### src/rtl/vid_frame_arbiter.sv
// Frame-granular round-robin arbiter: shares one downscaler datapath between two
// video streams, granting only at SOF and holding the grant for exactly LINES lines.
module vid_frame_arbiter #(
  parameter int D_WIDTH = 8,
  parameter int LINES   = 4,
  parameter int LC_W    = 12
) (
  input  logic               clk,
  input  logic               rst,
  input  logic [D_WIDTH-1:0] s0_data,
  input  logic               s0_valid,
  input  logic               s0_tlast,
  input  logic               s0_tuser,
  output logic               s0_ready,
  input  logic [D_WIDTH-1:0] s1_data,
  input  logic               s1_valid,
  input  logic               s1_tlast,
  input  logic               s1_tuser,
  output logic               s1_ready,
  output logic [D_WIDTH-1:0] m_data,
  output logic               m_valid,
  output logic               m_tlast,
  output logic               m_tuser,
  input  logic               m_ready,
  output logic               grant_id,
  output logic               busy,
  output logic               err_early_sof
);

  if (LINES < 2 || LINES >= 2**LC_W) begin : g_bad_param
    $error("vid_frame_arbiter: need LINES >= 2 and 2**LC_W > LINES");
  end

  typedef enum logic {ARB, GRANT} state_t;

  state_t          state, state_nxt;
  logic            grant_id_nxt, last_grant, last_grant_nxt;
  logic [LC_W-1:0] line_cnt, line_cnt_nxt;
  logic            first_beat, first_beat_nxt;
  logic            err_nxt;
  logic            req0, req1, win, xfer;

  assign req0 = s0_valid & s0_tuser;
  assign req1 = s1_valid & s1_tuser;
  // on a tie the source that did not win last time goes first
  assign win  = (req0 & req1) ? ~last_grant : req1;
  assign busy = (state == GRANT);

  always_comb begin
    state_nxt      = state;
    grant_id_nxt   = grant_id;
    last_grant_nxt = last_grant;
    line_cnt_nxt   = line_cnt;
    first_beat_nxt = first_beat;
    err_nxt        = 1'b0;
    xfer           = 1'b0;
    // discard rule: drop mid-frame beats, hold SOF beats
    s0_ready       = s0_valid & ~s0_tuser;
    s1_ready       = s1_valid & ~s1_tuser;
    m_data         = '0;
    m_valid        = 1'b0;
    m_tlast        = 1'b0;
    m_tuser        = 1'b0;

    if (state == ARB) begin
      if (req0 | req1) begin
        state_nxt      = GRANT;
        grant_id_nxt   = win;
        last_grant_nxt = win;
        line_cnt_nxt   = '0;
        first_beat_nxt = 1'b1;
      end
    end else begin
      if (grant_id) begin
        m_data   = s1_data;
        m_valid  = s1_valid;
        m_tlast  = s1_tlast;
        m_tuser  = s1_tuser;
        s1_ready = m_ready;
      end else begin
        m_data   = s0_data;
        m_valid  = s0_valid;
        m_tlast  = s0_tlast;
        m_tuser  = s0_tuser;
        s0_ready = m_ready;
      end
      xfer = m_valid & m_ready;
      if (xfer) begin
        first_beat_nxt = 1'b0;
        if (m_tuser && !first_beat) begin
          // restart the frame from this beat, same source keeps the grant
          err_nxt      = 1'b1;
          line_cnt_nxt = {{(LC_W-1){1'b0}}, m_tlast};
        end else if (m_tlast) begin
          if (line_cnt == LC_W'(LINES-1)) begin
            state_nxt    = ARB;
            line_cnt_nxt = '0;
          end else begin
            line_cnt_nxt = line_cnt + LC_W'(1);
          end
        end
      end
    end

    if (rst) begin
      s0_ready = 1'b0;
      s1_ready = 1'b0;
      m_valid  = 1'b0;
    end
  end

  always_ff @(posedge clk) begin
    if (rst) begin
      state         <= ARB;
      grant_id      <= 1'b0;
      last_grant    <= 1'b1;
      line_cnt      <= '0;
      first_beat    <= 1'b0;
      err_early_sof <= 1'b0;
    end else begin
      state         <= state_nxt;
      grant_id      <= grant_id_nxt;
      last_grant    <= last_grant_nxt;
      line_cnt      <= line_cnt_nxt;
      first_beat    <= first_beat_nxt;
      err_early_sof <= err_nxt;
    end
  end

endmodule

### config.mk
export PLATFORM = ihp-sg13g2
export DESIGN_NAME = vid_frame_arbiter
export DESIGN_NICKNAME = d
export VERILOG_FILES = /design/src/rtl/vid_frame_arbiter.sv
export SDC_FILE = /design/constraint.sdc
export NUM_CORES = 1
export LEC_CHECK = 0
export ABC_CLOCK_PERIOD_IN_PS = 1200
export BUFFER_PORTS_ARGS = -buffer_cell sg13g2_buf_1
export CORE_MARGIN = 22
export CORE_UTILIZATION = 45
export CTS_CLUSTER_DIAMETER = 150
export DETAILED_ROUTE_END_ITERATION = 10
export PLACE_DENSITY = 0.82
export SKIP_LAST_GASP = 1
export SYNTH_ARGS = -nofsm -noshare
export SYNTH_HDL_FRONTEND = slang
export SYNTH_SLANG_ARGS = --single-unit
### constraint.sdc
create_clock -name clk -period 1.2 [get_ports clk]
set_input_delay 0.3 -clock clk [delete_from_list [all_inputs] [get_ports clk]]
set_output_delay 0.3 -clock clk [all_outputs]
set_load 0.05 [all_outputs]
# --- Yosys cells after proc, flatten, opt, wreduce, memory -nomap -nowiden ---
# Index checks and enable logic that the tools add are counted.
op_classes:
  add_sub_neg: 1
  eq_ne: 3
  muxes: 35
  n_bitwise: 12
  n_reduce_logical: 7
ops:
  columns: ["op", "n"]
  rows:
  - ["$mux W12", 6]
  - ["$mux W1", 27]
  - ["$mux W8", 2]
  - ["$add A12 B1 Y12 const B", 1]
  - ["$eq A12 B2 Y1 const B", 1]
  - ["$and A1 B1 Y1", 6]
  - ["$not A1 Y1", 5]
  - ["$reduce_and A2 Y1", 2]
  - ["$ne A3 B1 Y1 const B", 1]
  - ["$reduce_and A3 Y1", 1]
  - ["$reduce_or A3 Y1", 1]
  - ["$ne A2 B1 Y1 const B", 1]
  - ["$reduce_bool A2 Y1", 1]
  - ["$logic_and A1 B1 Y1", 1]
  - ["$logic_not A1 Y1", 1]
  - ["$or A1 B1 Y1", 1]
totals:
  register_bits: 17
  input_bits: 25
  out_inout_bits: 16
  elab_cells: 64

# --- Longest topological paths before layout ---
# Gate-level depths: netlist of run 1.
logic_depth:
  word_depth: 6
  depth_mapped: 7
  mapped_depth_nobuf: 5

# --- Worst setup path after synthesis of run 1 ---
# No wires, ideal clock.
synth_path:
  path_type: "register -> output"
  start: "register grant_id"
  end: "output port s1_ready"
  arrival_ps: 1193
  required_time_ps: 900
  path_slack_ps: -293
  stages_incl_launch_ff: 6
  path_buffers: 3
  path_cell_list: "dfrbpq_1 -> buf_8 -> buf_1 -> buf_1 -> nand3_1 -> a21oi_1"
synth_via:
  elab_chain_len: 3
synth_lines:
  columns: ["element", "line_no", "rtl"]
  rows:
  - ["from (decl)", "25", "output logic grant_id,"]
  - ["from (signal assigned)", "122", "grant_id <= grant_id_nxt;"]
  - ["$mux W1", "74", "if (grant_id) begin"]
  - ["$mux W1", "65", "if (state == ARB) begin"]
  - ["$mux W1", "105", "if (rst) begin"]
  - ["to (decl)", "19", "output logic s1_ready,"]
# No other way between the ends.

# --- Worst setup path after layout of run 1 ---
layout_path:
  start: "register grant_id"
  end: "output port m_tuser"
layout_via:
  elab_chain_len: 3
layout_lines:
  columns: ["element", "line_no", "rtl"]
  rows:
  - ["$mux W1", "74", null]
  - ["$mux W1 (2 in series)", "65", null]
  - ["to (decl)", "23", "output logic m_tuser,"]
# No other way between the ends. The select of a mux whose other input is x is not followed.

==> flow_metrics.py, run 1 <==
metrics = {
    "drt": {
        "drt-initial-drc-count": 111,
        "dr.pass1.iters": 4,
        "wl_metal2_um": 3100,
        "wl_per_cell_um": 22.0,
        "drc": 0,
        "wl_metal3_um": 2130,
        "ant_nets": 0,
        "via_per_inst": 5.43,
        "num_vias": 1331,
        "wirelength_um": 5390,
        "wl_metal4_um": 162,
    },
    "sta": {
        "fin_ws_ps": -6.35,
        "hold_viol_final": 0,
        "max_slew_margin_pct": 91.2,
        "finalSetupViolCount": 1,
        "slew_violations": 0,
        "timing.final.crit_share_pct": 101,
        "fin_crit_ps": 1210,
        "rsz0062_at_grt": "true",
        "max_slew.worst_pin.slew_ps": 222,
        "max_freq_mhz": 829,
        "drv_fanout": 0,
        "finalClockSkew_ps": 4.60,
    },
    "cells_and_area": {
        "multi_input_area_mm2": 0.00136,
        "insertedDiodeCount": 0,
        "final_layout_size_suffix_gt1_share_pct": 22.0,
        "nFillCells": 235,
        "layout.nets": 269,
        "fin_cells": 245,
        "syn_to_final_growth_pct": 44.8,
        "ff_latch_area_um2": 836,
    },
    "cts": {
        "cts_tree": "done",
        "clock-root-buffer": "buf_4",
        "ctsHoldBuffers": 0,
        "clock-sinks": 17,
        "clk_pin_slew_worst_paths_ps": 40,
        "htree_levels": 2,
        "clock_latency_ps": 190,
        "cts_buffers": 5,
        "clockBufferDepth": 2,
    },
    "grt": {
        "antenna_found_initial": 0,
        "track_usage_pct": 5.85,
        "grt_max_degree": 9,
        "grtUsagemetal2_pct": 16.0,
        "overflow": 0,
        "metal3_usage_pct": 8.45,
        "grt_pass1_wl_um": 8430,
        "grt_busiest_layer": "Metal2",
        "gr-usage-metal4_pct": 0,
        "grt_pass1_vias": 1352,
    },
    "synth": {
        "synth_ff_type": "dfrbpq_1",
        "synthTopCellsByArea": "dfrbpq_1, a21oi_1, a221oi_1, nand2_1, xnor2_1",
        "netlist_area_mm2": 0.00228,
        "synth_seq_cells": 17,
        "synth_common_cells": "nand2_1, dfrbpq_1, nor2_1",
        "syn_inst": 164,
        "avgSynthCellArea_um2": 13.9,
        "synth_warnings": 1,
        "synthDistinctLibCells": 28,
        "yosysMostFrequentCell": "nand2_1",
        "synth_area_leader_cell": "dfrbpq_1",
        "ys_seq_area_share_pct": 36.5,
        "synth_top_area_share_pct": 36.5,
    },
    "pwr": {
        "comb_power_share_pct": 23.8,
        "swShare_pct": 23.8,
        "pwr_density_cell_mw_per_mm2": 434,
        "seqPwrFrac_pct": 54.8,
        "peakVddDrop_v": 0.00382,
        "p_int_uw": 1090,
        "p_leak_uw": 0.120,
        "p_clk_share_pct": 21.3,
        "p_sw_uw": 341,
        "power_uw": 1430,
    },
    "outcome": {
        "violations": "setup timing",
        "outcome": "finished with violations",
    },
    "critical_path": {
        "rrSetupSlack_ps": 70,
        "timing.rr.end": "line_cnt[10]",
        "path_max_fanout": 3,
        "cp_num_buf_inv": 3,
        "worstSetupPathType": "reg -> out",
        "worst_path_largest_cell_delay_ps": 200,
        "ff2ff_path_depth": 7,
        "cp_num_cells": 5,
        "start_kind": "register",
        "critPathCaptureType": "output port",
        "critPathSlowestCell": "dfrbpq_2",
        "required_ps": 900,
        "crit_family": "buffers and inverters",
        "r2r_start": "grant_id",
        "arrival_ps": 910,
        "crit_chain": "buf_1, mux2_1, buf_2, and2_1, buf_8",
        "critPathLaunch": "grant_id",
        "endpoint": "m_tuser",
    },
    "floorplanning": {
        "start_util_pct": 47.2,
        "dieHeight_um": 115,
        "core_mm2": 0.00483,
        "fp-row-count": 18,
        "die_area_mm2": 0.0133,
        "tapCellCount": 0,
        "fp.dieW_um": 115,
        "boundaryPins": 41,
    },
    "placement": {
        "gp_congestion": 0.453,
        "io_buffers": 40,
        "post-place-cells": 233,
        "dpl.hpwl_um": 4170,
        "dp_slack_ps": 3.08,
    },
    "worst_hold_path": {
        "hp-class": "reg -> reg",
    },
    "flow_run": {
        "drv_cap": 0,
    },
}
worst min-delay path: cells and delay by family (launching register included):
family           cells  cell delay (ps)
flip-flops           1              190
XOR/XNOR             1               90
AND/OR/NAND/NOR      1               30
worst min path at each step:
stage                 start           end  slack (ps)  depth (start not counted)
3_3_place_gp   line_cnt[11]  line_cnt[11]         320                          2
4_1_cts        line_cnt[11]  line_cnt[11]         340                          2
5_1_grt        line_cnt[11]  line_cnt[11]         360                          2
2_1_floorplan  line_cnt[11]  line_cnt[11]         300                          2
6_report       line_cnt[11]  line_cnt[11]         330                          2
3_5_place_dp   line_cnt[11]  line_cnt[11]         320                          2
routing by layer:
metal,vias up,part of all wire (%)
Metal1,725,-
Metal2,574,58
Metal3,32,39
Metal4,0,3.0
Metal5,-,0
cell usage in the layout (no fill, tap or decap), types with 2 or more instances in the layout:
cell type	n
inv_1	8
o21ai_1	7
buf_8	16
buf_1	41
nand3_1	6
a21oi_2	10
nand2_2	2
tiehi	17
nand2b_1	11
xnor2_1	10
nor2_1	13
dfrbpq_1	15
buf_4	10
buf_2	7
and2_1	6
nand4_1	4
a21oi_1	6
nand2_1	18
mux2_1	2
a221oi_1	10
and4_1	3
a21o_1	3
nor2b_1	2
dfrbpq_2	2
nor2_2	4
nand3b_1	4
through the flow:
step                      area (um^2)  TNS [ps]  utilization, %  hold WS, ps
after floorplan                  2510         0               -          296
after global placement           3060         0            63.3          317
after detailed placement         3060         0            63.3          324
after CTS                        3230      -105            66.7          338
after global routing             3300      -166            68.3          359
final                            3300     -6.35            68.3          328
area by class of cell:
type                       instances  area share (%)
clock buffer                       5            2.20
clock inverter                     3           0.495
inverter                           6            1.04
multi-input combinational        127            41.3
sequential                        17            25.3
tie                               17            3.74
timing repair buffer              70            25.9
power groups by stage:
stage / clock network (uW) / registers [uW] / logic [uW]
3_3_place_gp: 0 / 793 / 299
2_1_floorplan: 0 / 801 / 183
6_report: 306 / 785 / 341
3_5_place_dp: 0 / 793 / 304
5_1_grt: 342 / 785 / 367
4_1_cts: 313 / 784 / 320
logic make-up (layout without fill, tap and decap cells):
logic type / after synthesis / count (layout) / share of synthesized area (%)
and+or+nand+nor: 77 / 77 / 29.8
AOI/OAI and AO/OA: 37 / 37 / 17.7
buffers and inverters: 19 / 84 / 7.08
DFF: 17 / 17 / 36.5
xor gates and xnor gates: 11 / 11 / 7.00
muxes: 2 / 2 / 1.59
other: 1 / 17 / 0.318
registers in the layout, indices dropped and copies added, names as in the netlist:
name           count
first_beat         1
err_early_sof      1
last_grant         1
line_cnt          12
grant_id           1
busy               1
repair_timing:
action                                  CTS  global route
resized for setup                        10            12
endpoints found under the setup margin   12            13
pin swaps                                 1             3
setup buffers                             3             1
Note: power is estimated with default switching activity, not from simulation.
==> inputs of run 2 (changes only) <==
--- a/config.mk
+++ b/config.mk
@@ -12,6 +12,7 @@
 export CTS_CLUSTER_DIAMETER = 150
 export DETAILED_ROUTE_END_ITERATION = 10
 export PLACE_DENSITY = 0.82
+export SETUP_SLACK_MARGIN = 0.3
 export SKIP_LAST_GASP = 1
 export SYNTH_ARGS = -nofsm -noshare
 export SYNTH_HDL_FRONTEND = slang
==> flow_metrics.py, run 2 (same netlist as run 1, synthesis figures left out) <==
metrics = {
    "outcome": {
        "outcome": "finished with violations",
        "violations": "setup timing",
    },
    "sta": {
        "rsz0062_at_grt": "true",
        "max_slew_margin_pct": 92.5,
        "drv_fanout": 0,
        "finalSetupTns_ps": -491,
        "slew_violations": 0,
        "fin_ws_ps": -48.3,
        "fin_crit_ps": 1250,
        "timing.final.crit_share_pct": 104,
        "finalClockSkew_ps": 9.62,
        "max_slew.worst_pin.slew_ps": 188,
        "hold_viol_final": 0,
        "finalSetupViolCount": 20,
        "max_freq_mhz": 801,
    },
    "critical_path": {
        "required_ps": 1280,
        "start_kind": "register",
        "critPathCaptureType": "register",
        "r2r_start": "grant_id",
        "crit_chain": "mux2_1, nand3_1, buf_4, a221oi_1, xnor2_1, nor2_2",
        "rrSetupSlack_ps": -50,
        "path_max_fanout": 8,
        "critPathLaunch": "grant_id",
        "endpoint": "line_cnt[6]",
        "critPathSlowestCell": "dfrbpq_2",
        "arrival_ps": 1330,
        "timing.rr.end": "line_cnt[6]",
        "worstSetupPathType": "reg -> reg",
        "ff2ff_path_depth": 6,
        "worst_path_largest_cell_delay_ps": 250,
    },
    "cells_and_area": {
        "largest_reg_flops": 12,
        "fin_cells": 256,
        "final_layout_size_suffix_gt1_share_pct": 34.4,
        "syn_to_final_growth_pct": 62.5,
        "layout_common_cells": "buf_1, buf_8, tiehi",
        "regMostFlops": "line_cnt",
        "layout.nets": 280,
        "final_util_pct": 76.7,
        "layout_commonest_cell": "buf_1",
        "insertedDiodeCount": 0,
    },
    "floorplanning": {
        "core_mm2": 0.00483,
        "dieHeight_um": 115,
        "fp-row-count": 18,
        "die_area_mm2": 0.0133,
        "fp.dieW_um": 115,
        "start_util_pct": 47.2,
        "boundaryPins": 41,
        "tapCellCount": 0,
    },
    "drt": {
        "wirelength_um": 8320,
        "via_per_inst": 6.57,
        "dr.pass1.iters": 4,
        "wl_per_cell_um": 32.5,
        "drt-initial-drc-count": 180,
        "drc": 0,
        "num_vias": 1681,
        "ant_nets": 0,
    },
    "grt": {
        "antenna_found_initial": 0,
        "overflow": 0,
        "track_usage_pct": 7.40,
        "grt_max_degree": 9,
        "grt_pass1_vias": 1506,
        "grt_pass1_wl_um": 10500,
    },
    "cts": {
        "htree_levels": 2,
        "cts_buffers": 5,
        "ctsHoldBuffers": 0,
        "clk_pin_slew_worst_paths_ps": 50,
        "clockBufferDepth": 2,
        "clock-sinks": 17,
        "cts_tree": "done",
        "clock-root-buffer": "buf_4",
        "clock_latency_ps": 200,
    },
    "pwr": {
        "pwr_density_cell_mw_per_mm2": 429,
        "p_leak_uw": 0.115,
        "peakVddDrop_v": 0.00292,
    },
    "placement": {
        "dpl.hpwl_um": 4070,
        "post-place-cells": 231,
        "io_buffers": 40,
        "gp_congestion": 0.453,
    },
    "worst_hold_path": {
        "hp-class": "reg -> reg",
    },
    "flow_run": {
        "drv_cap": 0,
    },
}
==> run 2: cell types whose count changed in the layout (fill, tap and decap cells not counted), sizes merged <==
cell,before,now
buf,75,86
==> run 2: worst min path at each step <==
| stage | startpoint | to | slack, ps | depth (start not counted) |
|---|---|---|---|---|
| after floorplan | line_cnt[11] | line_cnt[11] | 300 | 2 |
| after global placement | line_cnt[11] | line_cnt[11] | 320 | 2 |
| after detailed placement | line_cnt[11] | line_cnt[11] | 320 | 2 |
| after CTS | line_cnt[11] | line_cnt[11] | 340 | 2 |
| after global routing | rst | grant_id | 370 | 2 |
| final | line_cnt[3] | line_cnt[3] | 350 | 2 |
==> run 2: timing repair <==
action                                  CTS  global route
setup buffers                            10             7
pin swaps                                13            13
hold endpoints to repair                  0             0
gates resized for setup                  39            29
endpoints found under the setup margin   28            33
==> run 2: layout make-up <==
class	instances	area (um^2)
Multi-Input combinational cell	127	1440
Timing Repair Buffer	81	1180
Fill cell	169	1130
Sequential cell	17	836
Tie cell	17	123
Clock buffer	5	72.6
Inverter	6	38.1
Clock inverter	3	16.3
==> run 2: routing by layer <==
metal / GRT usage [%] / share of wire, % / routed length [um] / vias to the layer above
Metal2: 21.0 / 47 / 3870 / 776
Metal4: 0.751 / 16 / 1360 / 5
Metal1: - / - / - / 755
Metal3: 9.54 / 37 / 3090 / 145
Metal5: 0 / 0.084 / 7 / -
==> run 2: critical path, delay by kind of cell (launching register included) <==
family	cells	cell delay, ps
AOI/OAI and AO/OA	1	200
buffers and inverters	1	150
and+or+nand+nor	2	210
muxes	1	170
DFF	1	250
xor gates and xnor gates	1	170
==> run 2: where the power goes <==
part	internal [uW]	total [uW]	switching (uW)
combinational	228	464	237
sequential	777	786	9.42
clock	161	341	179
==> run 2: per-stage QoR <==
stage | power, uW | instance area, um^2 | worst slack (ps) | hold slack (ps)
floorplan | 993 | 2540 | 34.0 | 296
finish | 1590 | 3710 | -48.3 | 354
global route | 1640 | 3710 | -96.8 | 367
CTS | 1480 | 3500 | 24.5 | 338
global placement | 1090 | 3040 | -17.3 | 318
detailed placement | 1090 | 3040 | -28.8 | 324
